$ cat src/rtl/seg_pkg.sv
// rtl/seg_pkg.sv - shared types and constants for the seven-segment scan driver
package seg_pkg;

  // Scan slot phase: enables all off (GUARD) or one digit driven (DRIVE).
  typedef enum logic {
    GUARD = 1'b0,
    DRIVE = 1'b1
  } seg_scan_state_t;

  // Width of one digit value presented to the decoder.
  localparam int SEG_DIGIT_W = 4;

  // Default number of digits on the display.
  localparam int SEG_NDIG = 4;

endpackage

$ cat src/rtl/scan_prescaler.sv
// rtl/scan_prescaler.sv - modulo-DIV slot counter with end-of-slot flag
module scan_prescaler #(
  parameter int DIV = 50000
) (
  input  logic                   clk,
  input  logic                   rst_n,
  output logic [$clog2(DIV)-1:0] count,
  output logic                   slot_end
);

  localparam int CW = $clog2(DIV);

  logic [CW-1:0] count_q;
  logic [CW-1:0] count_d;

  assign slot_end = (count_q == CW'(DIV - 1));
  assign count    = count_q;

  // Next count: wrap to zero after the last cycle of the slot.
  always_comb begin
    count_d = count_q + CW'(1);
    if (slot_end) begin
      count_d = '0;
    end
  end

  // Count register, cleared asynchronously.
  always_ff @(posedge clk or negedge rst_n) begin
    if (!rst_n) begin
      count_q <= '0;
    end else begin
      count_q <= count_d;
    end
  end

endmodule

$ cat src/rtl/seg_scan_mux.sv
// rtl/seg_scan_mux.sv - multiplexed scan driver with guard, double buffer and zero blanking
module seg_scan_mux
  import seg_pkg::seg_scan_state_t, seg_pkg::SEG_DIGIT_W, seg_pkg::SEG_NDIG;
#(
  parameter int DIV   = 50000,
  parameter int GUARD = 16,
  parameter int NDIG  = SEG_NDIG
) (
  input  logic                          clk,
  input  logic                          rst_n,
  input  logic                          load,
  input  logic [SEG_DIGIT_W*NDIG-1:0]   digits_in,
  input  logic                          blank_lz,
  output logic [SEG_DIGIT_W-1:0]        nibble_out,
  output logic [NDIG-1:0]               digit_en_n,
  output logic                          frame_tick
);

  localparam int CW = $clog2(DIV);
  localparam int IW = $clog2(NDIG);

  typedef logic [NDIG-1:0][SEG_DIGIT_W-1:0] digit_arr_t;

  logic [CW-1:0]          count;
  logic                   slot_end;

  seg_scan_state_t        state_q, state_d;
  logic [IW-1:0]          idx_q, idx_d;
  digit_arr_t             disp_q, disp_d;
  digit_arr_t             shadow_q, shadow_d;
  logic                   pending_q, pending_d;
  logic [SEG_DIGIT_W-1:0] nibble_q, nibble_d;
  logic [NDIG-1:0]        en_n_q, en_n_d;
  logic                   tick_q, tick_d;

  logic                   enter_drive;
  logic                   leave_drive;
  logic                   wrap;
  logic                   upper_zero;
  logic                   blank;

  scan_prescaler #(
    .DIV(DIV)
  ) u_prescaler (
    .clk      (clk),
    .rst_n    (rst_n),
    .count    (count),
    .slot_end (slot_end)
  );

  // Slot FSM, display buffering, blanking decision and next registered outputs.
  always_comb begin
    state_d     = state_q;
    idx_d       = idx_q;
    disp_d      = disp_q;
    shadow_d    = shadow_q;
    pending_d   = pending_q;
    nibble_d    = nibble_q;
    en_n_d      = en_n_q;
    tick_d      = 1'b0;
    upper_zero  = 1'b1;
    blank       = 1'b0;

    enter_drive = (state_q == seg_pkg::GUARD) && (count == CW'(GUARD - 1));
    leave_drive = (state_q == seg_pkg::DRIVE) && slot_end;
    wrap        = leave_drive && (idx_q == IW'(NDIG - 1));

    if (enter_drive) begin
      state_d = seg_pkg::DRIVE;
    end
    if (leave_drive) begin
      state_d = seg_pkg::GUARD;
      idx_d   = wrap ? '0 : idx_q + IW'(1);
    end

    // A load landing on the wrap edge or in the tick cycle goes straight to
    // the display so it is shown from digit 0 of the frame just starting.
    if (load) begin
      shadow_d = digit_arr_t'(digits_in);
      if (wrap || tick_q) begin
        disp_d    = digit_arr_t'(digits_in);
        pending_d = 1'b0;
      end else begin
        pending_d = 1'b1;
      end
    end else if (wrap && pending_q) begin
      disp_d    = shadow_q;
      pending_d = 1'b0;
    end

    tick_d = wrap;

    // The tick-cycle reload picks up a load arriving together with frame_tick.
    if (leave_drive || tick_q) begin
      nibble_d = disp_d[idx_d];
    end

    // Digit i blanks only if it and every more significant digit are zero.
    for (int i = NDIG - 1; i >= 1; i--) begin
      upper_zero = upper_zero & (disp_d[i] == '0);
      if (idx_q == IW'(i)) begin
        blank = upper_zero;
      end
    end
    blank = blank & blank_lz;

    if (enter_drive) begin
      en_n_d = '1;
      if (!blank) begin
        en_n_d[idx_q] = 1'b0;
      end
    end else if (leave_drive) begin
      en_n_d = '1;
    end
  end

  // State and output registers; reset drops the enables and any pending load.
  always_ff @(posedge clk or negedge rst_n) begin
    if (!rst_n) begin
      state_q   <= seg_pkg::GUARD;
      idx_q     <= '0;
      disp_q    <= '0;
      shadow_q  <= '0;
      pending_q <= 1'b0;
      nibble_q  <= '0;
      en_n_q    <= '1;
      tick_q    <= 1'b0;
    end else begin
      state_q   <= state_d;
      idx_q     <= idx_d;
      disp_q    <= disp_d;
      shadow_q  <= shadow_d;
      pending_q <= pending_d;
      nibble_q  <= nibble_d;
      en_n_q    <= en_n_d;
      tick_q    <= tick_d;
    end
  end

  assign nibble_out = nibble_q;
  assign digit_en_n = en_n_q;
  assign frame_tick = tick_q;

endmodule

$ cat config.mk
export PLATFORM = asap7
export DESIGN_NAME = seg_scan_mux
export DESIGN_NICKNAME = d
export VERILOG_FILES = /design/src/rtl/seg_pkg.sv /design/src/rtl/scan_prescaler.sv /design/src/rtl/seg_scan_mux.sv
export SDC_FILE = /design/constraint.sdc
export NUM_CORES = 1
export LEC_CHECK = 0
export BUFFER_PORTS_ARGS = -buffer_cell BUFx4_ASAP7_75t_R
export CAP_MARGIN = 20
export CELL_PAD_IN_SITES_DETAIL_PLACEMENT = 0
export CELL_PAD_IN_SITES_GLOBAL_PLACEMENT = 1
export CORE_MARGIN = 1
export CORE_UTILIZATION = 40
export CORNER = TC
export CTS_CLUSTER_SIZE = 16
export DETAILED_ROUTE_END_ITERATION = 10
export PLACE_DENSITY = 0.78
export SYNTH_ARGS = -nofsm -noshare
export SYNTH_HDL_FRONTEND = slang
export SYNTH_SLANG_ARGS = --single-unit
export TNS_END_PERCENT = 20
$ cat constraint.sdc
# times in ps, capacitances in fF
create_clock -name clk -period 495 [get_ports clk]
set_input_delay 99 -clock clk [delete_from_list [all_inputs] [get_ports clk]]
set_output_delay 99 -clock clk [all_outputs]
set_load 2 [all_outputs]
==> results of run 1 <==
==> report_power, final <==
part | total (mW) | leakage, nW | switching [mW] | internal, mW
Combinational | 0.0436 | 31.6 | 0.0227 | 0.0208
Sequential | 0.114 | 9.97 | 0.00484 | 0.109
Clock | 0.119 | 2.39 | 0.0524 | 0.0663
Total | 0.276 | 44.0 | 0.0799 | 0.196
==> layout make-up <==
class                           instances  area share [%]
Sequential cell                        61           40.02
Multi-Input combinational cell        213           39.39
Timing Repair Buffer                   34           5.854
Tie cell                               61           4.618
Tap cell                               80           4.037
Clock buffer                           14           3.028
Inverter                               36           2.801
Clock inverter                          2          0.2523
==> synthesized netlist by cell type, types with 3 or more instances <==
master / number
AND2x2: 11
AND3x1: 6
AO21x1: 41
AOI21x1: 7
BUFx2: 8
BUFx3: 4
DFFASRHQNx1: 61
INVx1: 34
NAND2x1: 23
NOR2x1: 26
OA211x2: 11
OA21x2: 20
OA22x2: 9
OAI21x1: 6
OR2x2: 3
OR3x1: 12
OR5x2: 3
XNOR2x2: 4
XOR2x2: 7
==> path summary, 6_finish.rpt <==
| kind | start | cells after the start | end |
|---|---|---|---|
| max | u_prescaler.count[0] | 9 | digit_en_n[1] |
| min | nibble_out[3] | 1 | nibble_out[3] |
| max reg2reg | u_prescaler.count[0] | 9 | digit_en_n[1] |
| min reg2reg | nibble_out[3] | 1 | nibble_out[3] |
| max in group asynchronous | rst_n | 1 | digit_en_n[2] |
| min in group asynchronous | rst_n | 1 | u_prescaler.count[11] |
==> placed cells by master (no fill, tap or decap), drive strengths merged, types with 6 or more instances in the layout <==
| cell | n |
|---|---|
| DFFASRHQN | 61 |
| AO21 | 41 |
| AOI21 | 7 |
| OA22 | 9 |
| NAND2 | 23 |
| INV | 38 |
| XOR2 | 7 |
| OR3 | 12 |
| TIEHI | 61 |
| OAI21 | 6 |
| AND2 | 11 |
| NOR2 | 28 |
| OA21 | 20 |
| OA211 | 11 |
| BUF | 48 |
| AND3 | 6 |
==> metal layers <==
metal | share of wire [%] | wire length (µm)
M2 | 42 | 378
M7 | 0 | 0
M6 | 0 | 0
M4 | 6.2 | 56
M5 | 3.2 | 29
M3 | 49 | 441
==> stage by stage <==
stage	power, mW	worst slack, ps
after floorplan	0.1489	73.65
after global placement	0.1599	54.45
after detailed placement	0.1604	49.57
after CTS	0.2784	41.96
after global routing	0.2860	29.75
final	0.2762	40.63
==> kinds of logic after synthesis <==
logic type,synth area share [%]
flops,47.19
buf+inv,6.278
simple gates,18.83
compound gates,24.01
other cells,0.08926
xor+xnor,3.600
==> worst max-delay path: stages, from the launching register on <==
cell and delay (ps):
DFFASRHQNx1 79, OR4x2 59, OR5x2 67, OA21x2 52
BUFx3 42, NOR2x1 14, OA22x2 28, AND5x1 42
AND3x1 25, OA21x2 21
==> flip-flops by register name, indices dropped and copies added, names as in the netlist <==
signal	cells
digit_en_n	4
disp_q	16
frame_tick	1
idx_q	2
nibble_out	4
pending_q	1
shadow_q	16
state_q	1
u_prescaler.count	16
==> run metrics, run 1 <==
status complete, no violations; Max Fclk ~2.2 GHz; critical path type reg2reg; Cells after DPL ~490; setup bufs post-CTS 0; Clk Latency, worst-skew pair about 63 ps; GRT busiest layer M2; largest net degree at the start of global routing 62; Hold Crit Class reg2reg; Setup TNS Final 0 ps; Worst EP arrival 498 ps; Leak roughly 44 nW; Cells after Synth 326; GRT Residual Overflow 0; antenna cells 0; drt pass-1 iters 4; Worst R2R Setup Slack between 40 and 50 ps; cts bufs inserted 9; Die ar. about 170 µm²; fin util between 40% and 50%; Layout area overhead 17.91%; antenna-violating nets left 0; gr usage total between 6 and 7%; Slew headroom approximately 50%; global-route wire length before repair around 1500 µm; Synth cell types 41; PD cells ~4800 mW/mm²; RSZ-0062 raised after global routing false; Critical Path Sink Type flip-flop; placed wire-length estimate 655.4 µm; Async SR Flop Fraction 100.0%; WHS ~57 ps; H-tree Lvls 3; CTS Root Cell BUFx4; Final setup viols 0; grt M3 use 13.39%; DIE WIDTH about 13 µm; Yosys Warn Count 1; multi-input logic area roughly 23 µm²; clock sink count 61; syn avg cell area between 0.15 and 0.2 µm²; drt wl/cell 1.808 µm; CTS tree done; fin cells about 500; ratio of final minimum period to clock period around 90%; global placer's final weighted congestion ~0.55; Final Slew Violations 0; crit start category flip-flop; Die Ht between 10 and 15 µm; Placement Cell Area between 50 and 60 µm²; mapped cell area between 40 and 50 µm²; Initial Util around two fifths; clock-pin slew on the worst setup and hold paths roughly 21 ps; boundary pin count 29; sequential share of the synthesized area a little under half; measured slew at the worst slew-check pin between 150 and 200 ps; Tmin final approximately 450 ps; Hold Vio Cnt, Final 0; Final Skew 4.487 ps; FF+latch area 23.12 µm²; Resized cells post-CTS 0; number of vias per cell 6.411; Peak VDD IR roughly 3300 µV; share of cells above drive strength 1 between 30% and 40%; CTS max path bufs 2; share of the synthesized area in the top cell type around 47%; Fillers 617; GRT M2 Usage 16.01%; post-route cell area slightly below 60 µm²; ys flop type DFFASRHQNx1; Seq cells post-synth 61; number of port buffers 28; Worst Path Max Fanout 15; DR iter-0 viols 40; max-cap violation count 0; final wirelength between 900 and 1000 µm; cell accounting for the most synthesized area DFFASRHQNx1; DR DRC count 0; total number of vias ~3200; M4 GRT Util around 2.3%; Layout Nets roughly 440; vias in the first global route approximately 3100; ranking of synthesized cells by area DFFASRHQNx1, AO21x1, NOR2x1; Post-CTS Hold Fix Bufs 0; Site Rows 40; core area around 120 µm²; CP required ~540 ps
Power figures use the tool's default switching activity.
==> run 2, diff against run 1 <==
--- a/config.mk
+++ b/config.mk
@@ -9,7 +9,7 @@
 export CAP_MARGIN = 20
 export CELL_PAD_IN_SITES_DETAIL_PLACEMENT = 0
 export CELL_PAD_IN_SITES_GLOBAL_PLACEMENT = 1
-export CORE_MARGIN = 1
+export CORE_MARGIN = 0.5
 export CORE_UTILIZATION = 40
 export CORNER = TC
 export CTS_CLUSTER_SIZE = 16
==> run 2 against run 1 <==
Via count increased by 3.1%. Critical path depth is the same. Cell count unchanged. Worst hold slack about the same. Global-route usage increased by 1.1 points. Utilization decreased by 0.11 points. Worst setup slack improved by 0.82 ps. Maximum frequency is 0.18% higher. Largest power group is now sequential cells.
==> run metrics, run 2 (same netlist as run 1, synthesis figures left out) <==
Final Skew 4.081 ps (-0.4065 ps); total number of vias 3311 (+3.1%); CTS max path bufs 2 (unchanged); M2 WL 382 µm (+1.1%); CP startpoint u_prescaler.count[0]; commonest non-fill, non-tap cells in the layout DFFASRHQNx1, TIEHIx1, AO21x1; Clk Latency, worst-skew pair 62 ps (about the same); Post-CTS Hold Fix Bufs 0 (unchanged); global placer's final weighted congestion 0.5381 (-2.7%); GRT M2 Usage 19.81% (+3.8 points); Resized cells post-CTS 0 (unchanged); drt wl/cell 1.824 µm (+0.88%); CTS Root Cell BUFx4; global-route wire length before repair 1493 µm (+0.54%); Final Slew Violations 0 (unchanged); Worst Path Max Fanout 15 (unchanged); FF+latch area 23.12 µm² (unchanged); number of port buffers 28 (unchanged); placed wire-length estimate 644.5 µm (-1.7%); Worst path max stage delay 78 ps (about the same); DR WL M3 455 µm (+3.2%); clock sink count 61 (unchanged); DIE WIDTH 12.07 µm (-7.7%); Initial Util 41.19% (unchanged); Layout area overhead 17.64%; status complete, no violations; DR iter-0 viols 53 (+33%); DR DRC count 0 (unchanged); crit path buf inv count 1 (unchanged); vias in the first global route 3055 (-0.33%); M4 Routed Length 54 µm (-3.6%); gr usage total 8.113% (+1.1 points); cts bufs inserted 9 (unchanged); CP Cell Sequence OR4x2, OR5x2, OA21x2, BUFx3, NOR2x1, OA22x2, AND5x1, AND3x1, OA21x2; Die ar. 145.6 µm² (-15%); antenna-violating nets left 0 (unchanged); Tmin final 453.6 ps (-0.8245 ps); boundary pin count 29 (unchanged); CP dominant cell by count OA21x2; Worst EP arrival 499 ps (about the same); Peak VDD IR 2287 µV (-30%); Die Ht 12.07 µm (-7.7%); number of vias per cell 6.609 (+3.1%); Fillers 631 (+2.3%); crit start category flip-flop; Slew headroom 49.46% (-0.56 points); GRT busiest layer M2; measured slew at the worst slew-check pin 161.7 ps (+1.791 ps); Setup TNS Final 0 ps (unchanged); multi-input logic area 22.76 µm² (unchanged); GRT Residual Overflow 0 (unchanged); antenna cells 0 (unchanged); CP required 540 ps (about the same); grt M3 use 15.07% (+1.7 points); Leak 43.75 nW (-0.58%); H-tree Lvls 3 (unchanged); post-route cell area 57.65 µm² (-0.23%); PD cells 4685 mW/mm² (-2.0%); final wirelength 914 µm (+0.88%); Placement Cell Area 55.89 µm² (unchanged); Hold Vio Cnt, Final 0 (unchanged); M4 GRT Util 2.339% (+0.053 points); ratio of final minimum period to clock period 91.63% (-0.17 points); critical path's slowest cell DFFASRHQNx1; share of cells above drive strength 1 31.12% (unchanged); setup bufs post-CTS 0 (unchanged); HP Start nibble_out[3]; critical path's top delay family simple AND/OR/NAND/NOR gates; clock-pin slew on the worst setup and hold paths 21 ps (about the same); Worst R2R Setup Slack 41 ps (about the same); reg2reg start u_prescaler.count[0]; Layout Nets 436 (unchanged); Final setup viols 0 (unchanged); max-cap violation count 0 (unchanged); Max Fclk 2.205 GHz (+0.18%); RSZ-0062 raised after global routing false; largest net degree at the start of global routing 62 (unchanged); Site Rows 40 (unchanged); Hold Crit Class reg2reg; CTS tree done; critical path type reg2reg; drt pass-1 iters 3 (-1); core area 119.0 µm² (unchanged); Critical Path Sink Type flip-flop
run 2: cell count changes in the layout (fill, tap and decap cells not counted):
cell / delta
BUFx10: -1
BUFx2: +3
INVx3: -2
run 2: final cells by class:
type,instances,share of cell area (%)
multi-input combinational,213,39.48
timing repair buffer,34,5.867
tap,80,4.047
sequential,61,40.11
tie,61,4.628
clock buffer,16,3.060
inverter,36,2.807
run 2: worst reg2reg max path: stages, from the launching register on:
cell         delay (ps)
DFFASRHQNx1          78
OR4x2                60
OR5x2                67
OA21x2               54
BUFx3                47
NOR2x1               14
OA22x2               28
AND5x1               42
AND3x1               25
OA21x2               21
run 2: path summary, 6_finish.rpt:
check	endpoint	cells after the start
min reg2reg	nibble_out[3]	1
max reg2reg	digit_en_n[1]	9
max	digit_en_n[1]	9
min	nibble_out[3]	1
min in group asynchronous	u_prescaler.count[12]	1
max in group asynchronous	digit_en_n[0]	1
run 2: power breakdown:
part	leakage, nW	switching, mW	internal, mW	total [mW]
registers	9.97	0.00473	0.109	0.114
logic	31.6	0.0229	0.0209	0.0438
clock network	2.13	0.0502	0.0621	0.112
total	43.8	0.0778	0.192	0.270
run 2: metrics by stage:
| step | worst slack, ps | util, % | instances | total power, mW | hold slack, ps |
|---|---|---|---|---|---|
| final | 41.45 | 48.46 | 501 | 0.2701 | 56.55 |
| after global routing | 30.36 | 48.46 | 501 | 0.2803 | 58.10 |
| after CTS | 43.86 | 48.46 | 501 | 0.2721 | 56.86 |
| after detailed placement | 49.36 | 46.97 | 485 | 0.1604 | 57.26 |
| after global placement | 55.45 | 46.97 | 485 | 0.1600 | 56.87 |
| after floorplan | 73.65 | - | 386 | 0.1489 | 55.15 |
run 2: routing by layer:
metal / part of all wire (%) / up-vias
M5: 2.5 / 0
M1: - / 1239
M3: 50 / 144
M7: 0 / -
M2: 42 / 1899
M4: 5.9 / 29
M6: 0 / 0
==> run 3, diff against run 2 <==
--- a/config.mk
+++ b/config.mk
@@ -7,14 +7,14 @@
 export LEC_CHECK = 0
 export BUFFER_PORTS_ARGS = -buffer_cell BUFx4_ASAP7_75t_R
 export CAP_MARGIN = 20
-export CELL_PAD_IN_SITES_DETAIL_PLACEMENT = 0
-export CELL_PAD_IN_SITES_GLOBAL_PLACEMENT = 1
+export CELL_PAD_IN_SITES_DETAIL_PLACEMENT = 2
+export CELL_PAD_IN_SITES_GLOBAL_PLACEMENT = 2
 export CORE_MARGIN = 0.5
 export CORE_UTILIZATION = 40
 export CORNER = TC
 export CTS_CLUSTER_SIZE = 16
 export DETAILED_ROUTE_END_ITERATION = 10
-export PLACE_DENSITY = 0.78
+export PLACE_DENSITY = 0.87
 export SYNTH_ARGS = -nofsm -noshare
 export SYNTH_HDL_FRONTEND = slang
 export SYNTH_SLANG_ARGS = --single-unit
==> run 3 against run 2 <==
Die area is the same. Maximum frequency about the same. Largest cell class unchanged. Count of clock-buffer cells in the layout shrank 1. Non-clock buffer count is the same. Critical path type unchanged. Clock skew is 0.063 ps lower. Sequential share of layout area decreased by 0.23 points. Global-route usage increased by 1.1 points.
==> run metrics, run 3 (same netlist as run 1, synthesis figures left out) <==
status complete, no violations; drt wl/cell 2.092 µm (+15%); DR DRC count 0 (unchanged); crit path buf inv count 1 (unchanged); Final Skew 4.018 ps (-0.06267 ps); critical path's slowest cell DFFASRHQNx1; max-cap violation count 0 (unchanged); Worst path max stage delay 79 ps (about the same); boundary pin count 29 (unchanged); vias in the first global route 3352 (+9.7%); Post-CTS Hold Fix Bufs 0 (unchanged); critical path type reg2reg; placed wire-length estimate 756.8 µm (+17%); post-route cell area 57.98 µm² (+0.58%); total number of vias 3334 (+0.69%); largest net degree at the start of global routing 62 (unchanged); CP required 540 ps (about the same); Site Rows 40 (unchanged); H-tree Lvls 3 (unchanged); cell depth of the worst flop-to-flop path 9 (unchanged); commonest non-fill, non-tap cells in the layout DFFASRHQNx1, TIEHIx1, AO21x1; Worst Path Max Fanout 15 (unchanged); core area 119.0 µm² (unchanged); WHS Path Cells 1 (unchanged); CTS tree done; clock sink count 61 (unchanged); Placement Cell Area 55.94 µm² (+0.10%); Fillers 740 (+17%); Leak 44.36 nW (+1.4%); final wirelength 1048 µm (+15%); clock-pin slew on the worst setup and hold paths 21 ps (about the same); CP Cell Sequence OR4x2, OR5x2, OA21x2, BUFx3, NOR2x1, OA22x2, AND5x1, AND3x1, OA21x2; crit start category flip-flop; ratio of final minimum period to clock period 91.68% (about the same); measured slew at the worst slew-check pin 170.4 ps (+8.674 ps); Clk Latency, worst-skew pair 62 ps (about the same); cts bufs inserted 9 (unchanged); Max Fclk 2.204 GHz (about the same); Die Ht 12.07 µm (unchanged); RSZ-0062 raised after global routing false; DIE WIDTH 12.07 µm (unchanged); Initial Util 41.19% (unchanged); Die ar. 145.6 µm² (unchanged); PD cells 4969 mW/mm² (+6.1%); Slew headroom 46.75% (-2.7 points); number of port buffers 28 (unchanged); Layout Nets 436 (unchanged); antenna cells 0 (unchanged); share of cells above drive strength 1 31.12% (unchanged); number of vias per cell 6.655 (+0.69%); DR iter-0 viols 57 (+7.5%); Hold Vio Cnt, Final 0 (unchanged); Setup TNS Final 0 ps (unchanged); Hold Crit Class reg2reg; antenna-violating nets left 0 (unchanged); critical path's top delay family simple AND/OR/NAND/NOR gates; CTS max path bufs 2 (unchanged); Final Slew Violations 0 (unchanged); gr usage total 9.181% (+1.1 points); Tmin final 453.8 ps (+0.2585 ps); setup bufs post-CTS 0 (unchanged); Resized cells post-CTS 0 (unchanged); Critical Path Sink Type flip-flop; global placer's final weighted congestion 0.5299 (-1.5%); fin util 48.74% (+0.28 points); CTS Root Cell BUFx4; Worst EP arrival 499 ps (about the same); Layout area overhead 18.33%; GRT Residual Overflow 0 (unchanged); CP dominant cell by count OA21x2; Crit path depth 9 (unchanged); Peak VDD IR 2341 µV (+2.4%); drt pass-1 iters 3 (unchanged); Final setup viols 0 (unchanged); global-route wire length before repair 1712 µm (+15%)
## run 3: layout make-up
cell class	instances	area, µm²	share of cell area, %
Tie cell	61	2.668	4.601
Tap cell	80	2.333	4.023
Inverter	36	1.618	2.791
Timing Repair Buffer	34	3.441	5.934
Sequential cell	61	23.12	39.88
Clock inverter	1	0.08748	0.1509
Clock buffer	15	1.954	3.369
Multi-Input combinational cell	213	22.76	39.25
## run 3: where the power goes
group	switching [mW]	internal, mW
clock network	0.0551	0.0741
logic	0.0236	0.0210
registers	0.00530	0.109
total	0.0840	0.204
## run 3: path summary, 6_finish.rpt
kind	from	endpoint	slack (ps)
worst max-delay path	u_prescaler.count[0]	digit_en_n[1]	41
worst min-delay path	nibble_out[3]	nibble_out[3]	57
worst max register to register	u_prescaler.count[0]	digit_en_n[1]	41
worst min register to register	nibble_out[3]	nibble_out[3]	57
max in group asynchronous	rst_n	digit_en_n[2]	366
min in group asynchronous	rst_n	u_prescaler.count[2]	59
## run 3: stage by stage
step                total power [mW]  setup slack (ps)  instances  hold WS [ps]
finish                        0.2881             41.19        501         56.65
global route                  0.2961             29.43        501         58.67
detailed placement            0.1613             46.22        485         57.41
CTS                           0.2887             40.23        501         56.98
global placement              0.1606             53.51        485         56.83
floorplan                     0.1489             73.65        386         55.15
## run 3: per-layer routing
layer	up-vias	routed length [µm]	global-route usage, %
M1	1239	-	-
M2	1946	422	21.17
M3	122	546	19.01
M4	27	56	1.931
M5	0	22	2.807
M6	0	0	0
M7	-	0	0
